<file path="src/rtl/percent_display_pkg.sv">
// Shared definitions for the percent display path: FSM encoding, widths,
// clamp default, active-high seven-segment patterns and the double-dabble
// nibble adjustment.
package percent_display_pkg;

    localparam int unsigned PCT_W           = 7;
    localparam int unsigned BCD_W           = 12;
    localparam int unsigned CNT_W           = 3;
    localparam int unsigned DIGIT_W         = 4;
    localparam int unsigned SEG_W           = 7;
    localparam int unsigned PERCENT_MAX_DEF = 100;

    // Counter value of the final (7th) shift iteration.
    localparam logic [CNT_W-1:0] LAST_ITER = CNT_W'(6);

    typedef enum logic {
        ST_IDLE  = 1'b0,
        ST_SHIFT = 1'b1
    } state_e;

    // Active-high patterns, bit order {g,f,e,d,c,b,a}.
    localparam logic [SEG_W-1:0] SEG_BLANK = 7'b0000000;
    localparam logic [SEG_W-1:0] SEG_DIGIT [10] = '{
        7'b0111111,  // 0
        7'b0000110,  // 1
        7'b1011011,  // 2
        7'b1001111,  // 3
        7'b1100110,  // 4
        7'b1101101,  // 5
        7'b1111101,  // 6
        7'b0000111,  // 7
        7'b1111111,  // 8
        7'b1101111   // 9
    };

    // Active-high pattern for a BCD digit; non-decimal codes go blank.
    function automatic logic [SEG_W-1:0] digit_pattern(input logic [DIGIT_W-1:0] d);
        if (d <= DIGIT_W'(9)) begin
            return SEG_DIGIT[d];
        end
        return SEG_BLANK;
    endfunction

    // Add 3 to every nibble >= 5, independently (no inter-nibble carry).
    function automatic logic [BCD_W-1:0] bcd_add3(input logic [BCD_W-1:0] s);
        logic [BCD_W-1:0] r;
        r = s;
        for (int i = 0; i < 3; i++) begin
            if (s[4*i +: 4] >= 4'd5) begin
                r[4*i +: 4] = s[4*i +: 4] + 4'd3;
            end
        end
        return r;
    endfunction

endpackage

</file>
<file path="src/rtl/percent_display_bcd_to_seg.sv">
// BCD digit to seven-segment pattern with blanking and selectable polarity.
// Ports:
//   digit      - BCD digit (codes 10..15 decode to blank)
//   blank      - force all segments off
//   active_low - 1: invert pattern for active-low displays
//   seg_c      - combinational pattern, bit order {g,f,e,d,c,b,a}
module bcd_to_seg
    import percent_display_pkg::*;
(
    input  logic [DIGIT_W-1:0] digit,
    input  logic               blank,
    input  logic               active_low,
    output logic [SEG_W-1:0]   seg_c
);

    logic [SEG_W-1:0] pattern_c;

    // Blank means "all off" at the configured polarity.
    always_comb begin
        pattern_c = blank ? SEG_BLANK : digit_pattern(digit);
        seg_c     = active_low ? ~pattern_c : pattern_c;
    end

endmodule

</file>
<file path="src/rtl/percent_display.sv">
// Percent-lost display: sequential double-dabble conversion of a 7-bit value
// into three BCD digits plus seven-segment drive with leading-zero blanking.
// Ports:
//   clk, reset            - clock, synchronous active-high reset
//   start                 - conversion request (IDLE only)
//   percent_in            - value 0..100; larger codes clamp and flag
//   busy                  - high while shifting
//   done                  - one-cycle pulse when new digits are valid
//   over_range            - last converted input exceeded PERCENT_MAX
//   bcd_hundreds/tens/ones- registered BCD digits
//   seg_hundreds/tens/ones- segment patterns decoded from the BCD digits
module percent_display
    import percent_display_pkg::*;
#(
    parameter bit          AUTO_UPDATE    = 1'b1,
    parameter bit          SEG_ACTIVE_LOW = 1'b1,
    parameter int unsigned PERCENT_MAX    = PERCENT_MAX_DEF
) (
    input  logic               clk,
    input  logic               reset,
    input  logic               start,
    input  logic [PCT_W-1:0]   percent_in,
    output logic               busy,
    output logic               done,
    output logic               over_range,
    output logic [DIGIT_W-1:0] bcd_hundreds,
    output logic [DIGIT_W-1:0] bcd_tens,
    output logic [DIGIT_W-1:0] bcd_ones,
    output logic [SEG_W-1:0]   seg_hundreds,
    output logic [SEG_W-1:0]   seg_tens,
    output logic [SEG_W-1:0]   seg_ones
);

    state_e               state_q,      state_d;
    logic [PCT_W-1:0]     operand_q,    operand_d;
    logic [BCD_W-1:0]     scratch_q,    scratch_d;
    logic [CNT_W-1:0]     cnt_q,        cnt_d;
    logic                 ovr_q,        ovr_d;
    logic [PCT_W-1:0]     last_q,       last_d;
    logic                 busy_q,       busy_d;
    logic                 done_q,       done_d;
    logic                 over_range_q, over_range_d;
    logic [BCD_W-1:0]     bcd_q,        bcd_d;

    logic                 trigger_c;
    logic                 over_c;
    logic [BCD_W-1:0]     adj_c;
    logic [BCD_W+PCT_W-1:0] shift_c;

    // Next-state and datapath for the IDLE/SHIFT conversion FSM.
    always_comb begin
        state_d      = state_q;
        operand_d    = operand_q;
        scratch_d    = scratch_q;
        cnt_d        = cnt_q;
        ovr_d        = ovr_q;
        last_d       = last_q;
        done_d       = 1'b0;
        over_range_d = over_range_q;
        bcd_d        = bcd_q;

        trigger_c = start || (AUTO_UPDATE && (percent_in != last_q));
        over_c    = 32'(percent_in) > PERCENT_MAX;
        adj_c     = bcd_add3(scratch_q);
        shift_c   = {adj_c, operand_q} << 1;

        unique case (state_q)
            ST_IDLE: begin
                if (trigger_c) begin
                    operand_d = over_c ? PCT_W'(PERCENT_MAX) : percent_in;
                    ovr_d     = over_c;
                    last_d    = percent_in;
                    scratch_d = '0;
                    cnt_d     = '0;
                    state_d   = ST_SHIFT;
                end
            end
            ST_SHIFT: begin
                scratch_d = shift_c[BCD_W+PCT_W-1:PCT_W];
                operand_d = shift_c[PCT_W-1:0];
                cnt_d     = cnt_q + CNT_W'(1);
                if (cnt_q == LAST_ITER) begin
                    bcd_d        = shift_c[BCD_W+PCT_W-1:PCT_W];
                    over_range_d = ovr_q;
                    done_d       = 1'b1;
                    state_d      = ST_IDLE;
                end
            end
            default: state_d = ST_IDLE;
        endcase

        busy_d = (state_d == ST_SHIFT);
    end

    // State and output registers.
    always_ff @(posedge clk) begin
        if (reset) begin
            state_q      <= ST_IDLE;
            operand_q    <= '0;
            scratch_q    <= '0;
            cnt_q        <= '0;
            ovr_q        <= 1'b0;
            last_q       <= '0;
            busy_q       <= 1'b0;
            done_q       <= 1'b0;
            over_range_q <= 1'b0;
            bcd_q        <= '0;
        end else begin
            state_q      <= state_d;
            operand_q    <= operand_d;
            scratch_q    <= scratch_d;
            cnt_q        <= cnt_d;
            ovr_q        <= ovr_d;
            last_q       <= last_d;
            busy_q       <= busy_d;
            done_q       <= done_d;
            over_range_q <= over_range_d;
            bcd_q        <= bcd_d;
        end
    end

    assign busy         = busy_q;
    assign done         = done_q;
    assign over_range   = over_range_q;
    assign bcd_hundreds = bcd_q[11:8];
    assign bcd_tens     = bcd_q[7:4];
    assign bcd_ones     = bcd_q[3:0];

    // Leading-zero blanking: tens only shows a zero when hundreds is lit.
    logic blank_h_c;
    logic blank_t_c;
    assign blank_h_c = (bcd_q[11:8] == 4'd0);
    assign blank_t_c = blank_h_c && (bcd_q[7:4] == 4'd0);

    bcd_to_seg u_seg_hundreds (
        .digit      (bcd_q[11:8]),
        .blank      (blank_h_c),
        .active_low (SEG_ACTIVE_LOW),
        .seg_c      (seg_hundreds)
    );

    bcd_to_seg u_seg_tens (
        .digit      (bcd_q[7:4]),
        .blank      (blank_t_c),
        .active_low (SEG_ACTIVE_LOW),
        .seg_c      (seg_tens)
    );

    bcd_to_seg u_seg_ones (
        .digit      (bcd_q[3:0]),
        .blank      (1'b0),
        .active_low (SEG_ACTIVE_LOW),
        .seg_c      (seg_ones)
    );

endmodule

</file>
<file path="config.mk">
export PLATFORM = ihp-sg13g2
export DESIGN_NAME = percent_display
export DESIGN_NICKNAME = d
export VERILOG_FILES = /design/src/rtl/percent_display_pkg.sv /design/src/rtl/percent_display_bcd_to_seg.sv /design/src/rtl/percent_display.sv
export SDC_FILE = /design/constraint.sdc
export NUM_CORES = 1
export LEC_CHECK = 0
export BUFFER_PORTS_ARGS = -buffer_cell sg13g2_buf_4
export CAP_MARGIN = 20
export CORE_MARGIN = 22
export CORE_UTILIZATION = 53
export DETAILED_ROUTE_END_ITERATION = 10
export PLACE_DENSITY = 0.75
export SLEW_MARGIN = 20
export SYNTH_ARGS = -nofsm -noshare
export SYNTH_HDL_FRONTEND = slang
export SYNTH_HIERARCHICAL = 1
export SYNTH_SLANG_ARGS = --single-unit
</file>
<file path="constraint.sdc">
create_clock -name clk -period 1.9 [get_ports clk]
set_input_delay 0.38 -clock clk [delete_from_list [all_inputs] [get_ports clk]]
set_output_delay 0.38 -clock clk [all_outputs]
set_load 0.01 [all_outputs]
</file>
==> results of run 1 <==
## sequential cells by signal (all words and copies together), names as in the netlist, 3 cells and up
register / cells
operand_q: 7
last_q: 7
cnt_q: 3
scratch_q: 12
bcd_q: 12
## cells in the final DEF, fill, tap and decap left out, drive strengths merged
cell | netlist | layout
nand2b | 8 | 8
tiehi | 1 | 48
tielo | 1 | 6
nor2b | 9 | 9
and3 | 2 | 2
or2 | 5 | 5
nand3 | 7 | 7
a22oi | 11 | 11
inv | 9 | 12
and2 | 7 | 7
dfrbpq | 45 | 45
a221oi | 3 | 3
xnor2 | 14 | 14
nor2 | 54 | 54
nor4 | 4 | 4
buf | 28 | 89
nand4 | 1 | 1
nand2 | 34 | 34
or3 | 1 | 1
a21oi | 42 | 42
mux2 | 8 | 8
a21o | 8 | 8
o21ai | 29 | 29
xor2 | 18 | 18
nor3 | 26 | 26
nand3b | 7 | 7
## how the worst min path moves through the flow
stage	from	to	depth (start not counted)
2_1_floorplan	operand_q[0]	operand_q[0]	2
3_3_place_gp	operand_q[0]	operand_q[0]	2
3_5_place_dp	operand_q[0]	operand_q[0]	2
4_1_cts	reset	bcd_q[0]	2
5_1_grt	reset	bcd_q[0]	2
6_report	reset	bcd_q[0]	2
## critical path, stage by stage (launching register included)
cell	delay (ns)
dfrbpq_1	0.24
nor4_1	0.24
and2_1	0.21
nor2_1	0.07
a22oi_1	0.10
xnor2_1	0.11
buf_4	0.12
## cells by family (layout without fill, tap and decap cells)
family,after synthesis,in the layout
other,2,54
buffers and inverters,37,101
and+or+nand+nor,165,165
DFF,45,45
AOI/OAI and AO/OA,93,93
xor gates and xnor gates,32,32
muxes,8,8
## through the flow
step / area [sq um] / cells / setup WS [ns] / util (%)
CTS: 6632 / 498 / 0.1656 / 63.26
detailed placement: 6485 / 486 / 0.3490 / 61.86
global route: 6632 / 498 / 0.03000 / 63.26
global placement: 6485 / 486 / 0.3727 / 61.86
floorplan: 6006 / 434 / 0.4573 / -
finish: 6632 / 498 / 0.2088 / 63.26
## power breakdown
group	internal (mW)	switching [mW]
clock network	0.179	0.201
logic	0.0756	0.0837
registers	1.30	0.0103
total	1.56	0.294
## routing by layer
metal   track usage, %  share of wire [%]
Metal2           16.26                 56
Metal3           8.869                 42
Metal4          0.1296                2.7
Metal5               0                  0
## cell type report
type / instances / area (sq um) / share of cell area, %
clock buffer: 9 / 130.6 / 1.970
clock inverter: 3 / 16.33 / 0.2462
inverter: 9 / 54.43 / 0.8208
multi-input combinational: 298 / 2927 / 44.13
sequential: 45 / 2205 / 33.24
tie: 54 / 391.9 / 5.910
timing repair buffer: 80 / 907.2 / 13.68
## cell usage after synthesis, drive strengths merged
| master | instances |
|---|---|
| a21o | 8 |
| a21oi | 42 |
| a221oi | 3 |
| a22oi | 11 |
| and2 | 7 |
| and3 | 2 |
| buf | 28 |
| dfrbpq | 45 |
| inv | 9 |
| mux2 | 8 |
| nand2 | 34 |
| nand2b | 8 |
| nand3 | 7 |
| nand3b | 7 |
| nand4 | 1 |
| nor2 | 54 |
| nor2b | 9 |
| nor3 | 26 |
| nor4 | 4 |
| o21ai | 29 |
| or2 | 5 |
| or3 | 1 |
| tiehi | 1 |
| tielo | 1 |
| xnor2 | 14 |
| xor2 | 18 |
==> impl_metrics.json, run 1 <==
{
  "path_clk_slew_ns": 0.04,
  "clk_path_buf_depth": 2,
  "firstDrtPassIters": 4,
  "grt.total_usage_pct": 6.085,
  "path_max_fanout": 8,
  "cts-root-buf": "buf_4",
  "worstSetupPathType": "flop to output pin",
  "max-vdd-ir-drop_mv": 3.049,
  "cts_sinks": 45,
  "cts_setup_buffers": 0,
  "grt_pass1_vias": 2650,
  "synthXorXnorAreaFrac_pct": 8.253,
  "gr-total-overflow": 0,
  "muxShareOfSynthArea_pct": 2.708,
  "ys_seq_area_share_pct": 39.17,
  "drc_errors": 0,
  "syn_to_final_growth_pct": 17.83,
  "viasPerCell": 5.544,
  "place_congestion": 0.5372,
  "antenna_found_initial": 0,
  "wl_metal2_mm": 5.327,
  "fp-row-count": 27,
  "core_sq_um": 10480,
  "tns_ns": 0,
  "yosysUniqueCellTypes": 35,
  "r2r_end": "bcd_q[3]",
  "syn_area_sq_um": 5628,
  "dieArea_sq_um": 21620,
  "port-buffer-count": 45,
  "clock_latency_ns": 0.23,
  "yosys-top-cells-area": "dfrbpq_1, nor2_1, a21oi_1",
  "yosys_register_bits": 45,
  "power.leakage_nw": 265.9,
  "drv_fanout": 0,
  "drv_cap": 0,
  "timing.hold.ws_ns": 0.2990,
  "rr_worst_depth": 6,
  "clock-skew-final_ns": 0.003377,
  "drive_above_1_share_pct": 12.85,
  "worstSetupEndpointType": "output pin",
  "antenna_cells": 0,
  "grt_first_pass_wirelength_mm": 15.27,
  "timing.rr.start": "busy",
  "synth-simple-area-share_pct": 24.70,
  "worstSetupStartpoint": "bcd_q[8]",
  "slew_headroom_pct": 87.80,
  "drt_iter0_drc": 142,
  "h-tree-depth": 3,
  "metal3_wirelength_mm": 4.004,
  "synth_comb_area_leader": "simple AND/OR/NAND/NOR gates",
  "cts_buffers": 9,
  "fmax_ghz": 0.5913,
  "synth_top_cell_area_share_pct": 39.17,
  "post_drt_wl_per_cell_um": 19.25,
  "n_fill_cell": 590,
  "grt_max_degree": 9,
  "fin_nets": 507,
  "synth_compound_area_share_pct": 16.34,
  "min_period_over_period_pct": 89.01,
  "route.vias.total": 2761,
  "crit_arrival_ns": 1.31,
  "yosys_warnings": 6,
  "cts_resized": 0,
  "metal4RoutedLength_um": 255,
  "avgSynthCellArea_sq_um": 14.73,
  "tightestPinTransition_ns": 0.3059,
  "hold_viol": 0,
  "ctsHoldBuffers": 0,
  "total_power_mw": 1.851,
  "die_width_um": 147.1,
  "hp-class": "primary input to flop",
  "cts_tree": "built",
  "syn_inst": 382,
  "num_tap_cells": 0,
  "status": "completed",
  "worstSetupEndpoint": "seg_tens[1]",
  "crit_path_start_kind": "flop",
  "period_minus_slack_ns": 1.691,
  "ant_nets": 0,
  "rsz0062_at_grt": "no",
  "finalSetupViolations": 0,
  "dpl.hpwl_mm": 7.553,
  "drt-total-wl_mm": 9.587,
  "start_util_pct": 53.69,
  "drv_slew": 0,
  "reg2reg_slack_ns": 0.58,
  "die_h_um": 147.1,
  "ios": 46,
  "power.density_nw_per_um2": 279.1,
  "crit_required_ns": 1.52,
  "yosys.area.top_type": "dfrbpq_1"
}
Power figures use the tool's default switching activity.
==> inputs of run 2 (changes only) <==
--- a/constraint.sdc
+++ b/constraint.sdc
@@ -3,2 +3,2 @@
 set_output_delay 0.38 -clock clk [all_outputs]
-set_load 0.01 [all_outputs]
+set_load 0.005 [all_outputs]
==> run 2 against run 1 <==
Against the previous run:
- register-to-register slack barely moved
- global-route usage rose by 0.23 points
- critical endpoint is now seg_tens[3]
- largest cell class unchanged
- worst hold slack got worse by 0.0083 ns
- routed wire length rose by 1.5%
==> impl_metrics.json, run 2 (synthesis gave the netlist of run 1 again) <==
{
  "drv_cap": 0,
  "grt.total_usage_pct": 6.314,
  "drv_fanout": 0,
  "timing.rr.start": "busy",
  "layout_commonest_cell": "buf_4",
  "fin_nets": 507,
  "clock_latency_ns": 0.23,
  "drt-total-wl_mm": 9.733,
  "rr_worst_depth": 6,
  "crit_cells": 6,
  "reg2reg_slack_ns": 0.58,
  "route.vias.total": 2750,
  "antenna_cells": 0,
  "worstSetupEndpointType": "output pin",
  "crit_path_start_kind": "flop",
  "grt_max_degree": 9,
  "tns_ns": 0,
  "cts-root-buf": "buf_4",
  "r2r_end": "bcd_q[3]",
  "drive_above_1_share_pct": 12.85,
  "clk_path_buf_depth": 2,
  "path_clk_slew_ns": 0.04,
  "gr-total-overflow": 0,
  "die_width_um": 147.1,
  "finalSetupViolations": 0,
  "dieArea_sq_um": 21620,
  "firstDrtPassIters": 4,
  "drt_iter0_drc": 128,
  "period_minus_slack_ns": 1.680,
  "h-tree-depth": 3,
  "ant_nets": 0,
  "viasPerCell": 5.522,
  "antenna_found_initial": 0,
  "n_fill_cell": 577,
  "most-common-layout-cells": "buf_4, nor2_1, tiehi",
  "start_util_pct": 53.69,
  "crit_required_ns": 1.52,
  "core_sq_um": 10480,
  "largest_registers": "bcd_q x12, scratch_q x12",
  "dpl.hpwl_mm": 7.630,
  "num_tap_cells": 0,
  "syn_to_final_growth_pct": 17.83,
  "crit_chain": "nor4_1 -> and2_1 -> a221oi_1 -> o21ai_1 -> xnor2_1 -> buf_4",
  "metal3_wirelength_mm": 3.824,
  "port-buffer-count": 45,
  "path_max_fanout": 8,
  "crit_arrival_ns": 1.30,
  "rsz0062_at_grt": "no",
  "slew_headroom_pct": 87.93,
  "worstSetupEndpoint": "seg_tens[3]",
  "clock-skew-final_ns": 0.006093,
  "grt_first_pass_wirelength_mm": 15.93,
  "worstSetupPathType": "flop to output pin",
  "multi_input_area_sq_um": 2927,
  "metal4RoutedLength_um": 234,
  "cts_sinks": 45,
  "critPathMaxStageDelay_ns": 0.24,
  "post_drt_wl_per_cell_um": 19.54,
  "worstSetupStartpoint": "bcd_q[8]",
  "ctsHoldBuffers": 0,
  "placed_cell_area_sq_um": 6485,
  "ios": 46,
  "grt_pass1_vias": 2669,
  "drc_errors": 0,
  "max-vdd-ir-drop_mv": 2.559,
  "wl_metal2_mm": 5.675,
  "power.leakage_nw": 268.7,
  "power.density_nw_per_um2": 279.6,
  "cts_setup_buffers": 0,
  "cts_resized": 0,
  "cts_tree": "built",
  "fp-row-count": 27,
  "place_congestion": 0.5368,
  "drv_slew": 0,
  "fmax_ghz": 0.5951,
  "cpLargestDelayFamily": "simple AND/OR/NAND/NOR gates",
  "hp-class": "primary input to flop",
  "regArea_sq_um": 2205,
  "status": "completed",
  "die_h_um": 147.1,
  "final_area_sq_um": 6632,
  "min_period_over_period_pct": 88.44,
  "cpMaxStageDelayCell": "dfrbpq_1",
  "hold_viol": 0,
  "cts_buffers": 9,
  "critPathBufInv": 1,
  "tightestPinTransition_ns": 0.3025
}
==> run 2: cell counts in the layout (fill, tap and decap cells not counted) <==
No cell type changed its count.
==> run 2: how the worst min path moves through the flow <==
stage	startpoint	endpoint	slack (ns)	depth (start not counted)
4_1_cts	reset	bcd_q[0]	0.29	2
3_3_place_gp	operand_q[0]	operand_q[0]	0.29	2
5_1_grt	reset	bcd_q[0]	0.28	2
6_report	reset	bcd_q[0]	0.29	2
2_1_floorplan	operand_q[0]	operand_q[0]	0.27	2
3_5_place_dp	operand_q[0]	operand_q[0]	0.29	2
==> run 2: per-stage QoR <==
stage                     util, %  instances  hold WS, ns  power (mW)  setup slack, ns
after floorplan                 -        434       0.2681       1.414           0.4903
after global placement      61.86        486       0.2920       1.477           0.3815
after detailed placement    61.86        486       0.2889       1.481           0.3578
after CTS                   63.26        498       0.2872       1.867           0.1874
after global routing        63.26        498       0.2810       1.923          0.03842
final                       63.26        498       0.2907       1.854           0.2196
==> run 2: worst reg2reg max path, stage delays in order (launching register included) <==
cell	delay (ns)
dfrbpq_1	0.28
inv_4	0.07
nor2_1	0.14
nand3_1	0.31
buf_1	0.21
nor3_1	0.13
nor3_1	0.05
==> run 2: area by class of cell <==
cell class | count | share of cell area [%]
Multi-Input combinational cell | 298 | 44.13
Tie cell | 54 | 5.910
Clock inverter | 3 | 0.2462
Sequential cell | 45 | 33.24
Inverter | 9 | 0.8208
Timing Repair Buffer | 80 | 13.68
Clock buffer | 9 | 1.970
==> run 2: per-layer routing <==
layer	GRT usage [%]	vias up	share of wire, %
Metal4	0	0	2.4
Metal5	0	-	0
Metal1	-	1508	-
Metal3	8.950	50	39
Metal2	17.34	1192	58
==> run 2: power breakdown <==
group          internal [mW]  switching (mW)
combinational         0.0754          0.0782
sequential              1.30          0.0103
clock                  0.179           0.210
==> inputs of run 3 (changes only) <==
- CELL_PAD_IN_SITES_DETAIL_PLACEMENT: default -> 1
- CELL_PAD_IN_SITES_GLOBAL_PLACEMENT: default -> 1
- CORE_UTILIZATION: 53 -> 50
- PLACE_DENSITY: 0.75 -> default
- PLACE_DENSITY_LB_ADDON: default -> 0.1
==> run 3 against run 2 <==
Against the previous run:
- worst setup slack got worse by 0.030 ns
- critical path depth did not move
- final area barely moved
- die area rose by 4.2%
- cell count fell by 0.20%
- worst hold slack improved by 0.0079 ns
- power rose by 0.45%
- utilization fell by 1.7 points
- flip-flop and latch count did not move
- clock skew rose by 0.0011 ns
- highest routed layer unchanged
==> impl_metrics.json, run 3 (synthesis gave the netlist of run 1 again) <==
{
  "place_congestion": 0.5001,
  "viasPerCell": 5.692,
  "most-common-layout-cells": "buf_4, nor2_1, tiehi",
  "ios": 46,
  "grt_pass1_vias": 2926,
  "total_power_mw": 1.863,
  "dpl.hpwl_mm": 8.585,
  "die_h_um": 150.1,
  "antenna_found_initial": 0,
  "drt_iter0_drc": 96,
  "die_width_um": 150.1,
  "layout_commonest_cell": "buf_4",
  "reg2reg_slack_ns": 0.50,
  "cts-root-buf": "buf_4",
  "power.density_nw_per_um2": 281.0,
  "finalSetupViolations": 0,
  "dp_slack_ns": 0.2591,
  "fin_ws_ns": 0.1898,
  "path_clk_slew_ns": 0.05,
  "crit_required_ns": 1.52,
  "slew_headroom_pct": 88.20,
  "h-tree-depth": 3,
  "crit_path_start_kind": "flop",
  "r2r_end": "scratch_q[1]",
  "start_util_pct": 52.22,
  "cts_tree": "built",
  "syn_to_final_growth_pct": 17.80,
  "ant_nets": 0,
  "cts_buffers": 9,
  "drv_slew": 0,
  "rsz0062_at_grt": "no",
  "max-vdd-ir-drop_mv": 3.590,
  "cts_resized": 0,
  "clock-skew-final_ns": 0.007212,
  "grt.total_usage_pct": 6.944,
  "timing.rr.start": "last_q[5]",
  "timing.hold.ws_ns": 0.2986,
  "largest_registers": "bcd_q x12, scratch_q x12",
  "fp-row-count": 27,
  "hold_depth": 2,
  "drv_fanout": 0,
  "hp-class": "flop to flop",
  "drt-total-wl_mm": 10.99,
  "num_tap_cells": 0,
  "cts_sinks": 45,
  "crit_arrival_ns": 1.33,
  "path_max_fanout": 7,
  "drc_errors": 0,
  "n_fill_cell": 783,
  "worstHoldStart": "operand_q[0]",
  "grt_first_pass_wirelength_mm": 17.86,
  "status": "completed",
  "grt_max_degree": 9,
  "route.vias.total": 2829,
  "antenna_cells": 0,
  "drive_above_1_share_pct": 13.48,
  "tightestPinTransition_ns": 0.2959,
  "power.leakage_nw": 237.5,
  "clk_path_buf_depth": 2,
  "period_minus_slack_ns": 1.710,
  "rr_worst_depth": 7,
  "ctsHoldBuffers": 0,
  "hold_end": "operand_q[0]",
  "gr-total-overflow": 0,
  "core_sq_um": 10780,
  "worstSetupStartpoint": "bcd_q[9]",
  "worstSetupEndpointType": "output pin",
  "tns_ns": 0,
  "post_drt_wl_per_cell_um": 22.12,
  "firstDrtPassIters": 4,
  "fmax_ghz": 0.5847,
  "cts_setup_buffers": 0,
  "fin_nets": 506,
  "min_period_over_period_pct": 90.01,
  "clock_latency_ns": 0.23,
  "worstSetupPathType": "flop to output pin",
  "port-buffer-count": 45,
  "drv_cap": 0,
  "hold_viol": 0,
  "dieArea_sq_um": 22530
}
-- run 3: critical path: stages, from the launching register on --
cell and delay (ns):
dfrbpq_1 0.24, nor4_1 0.26, and2_2 0.22, nor2_1 0.06, a22oi_1 0.10, xnor2_1 0.11
buf_4 0.11
-- run 3: how the worst max path moves through the flow --
stage / endpoint / slack, ns / cells past startpoint
4_1_cts: seg_tens[1] / 0.13 / 6
3_5_place_dp: scratch_q[1] / 0.26 / 8
5_1_grt: seg_tens[1] / 0.008 / 6
3_3_place_gp: operand_q[1] / 0.39 / 8
6_report: seg_tens[1] / 0.19 / 6
2_1_floorplan: seg_tens[1] / 0.49 / 5
-- run 3: cell type report --
| type | instances | area, sq um | share of cell area [%] |
|---|---|---|---|
| Clock buffer | 9 | 130.6 | 1.970 |
| Clock inverter | 3 | 16.33 | 0.2463 |
| Inverter | 9 | 54.43 | 0.8210 |
| Multi-Input combinational cell | 298 | 2928 | 44.17 |
| Sequential cell | 45 | 2205 | 33.25 |
| Tie cell | 54 | 391.9 | 5.911 |
| Timing Repair Buffer | 79 | 903.6 | 13.63 |
-- run 3: per-stage QoR --
stage,area [sq um],std cells,utilization [%]
after CTS,6628,497,61.50
after detailed placement,6481,485,60.13
final,6630,497,61.52
after global routing,6630,497,61.52
after global placement,6481,485,60.13
after floorplan,6006,434,-
-- run 3: metal layers --
layer	global-route usage, %	wire, um
Metal5	0	0
Metal4	0.1471	308
Metal3	10.16	4644
Metal2	18.55	6040
-- run 3: power breakdown --
| part | internal [mW] | total [mW] | switching (mW) |
|---|---|---|---|
| combinational | 0.0754 | 0.157 | 0.0819 |
| sequential | 1.30 | 1.31 | 0.0109 |
| clock | 0.179 | 0.393 | 0.214 |
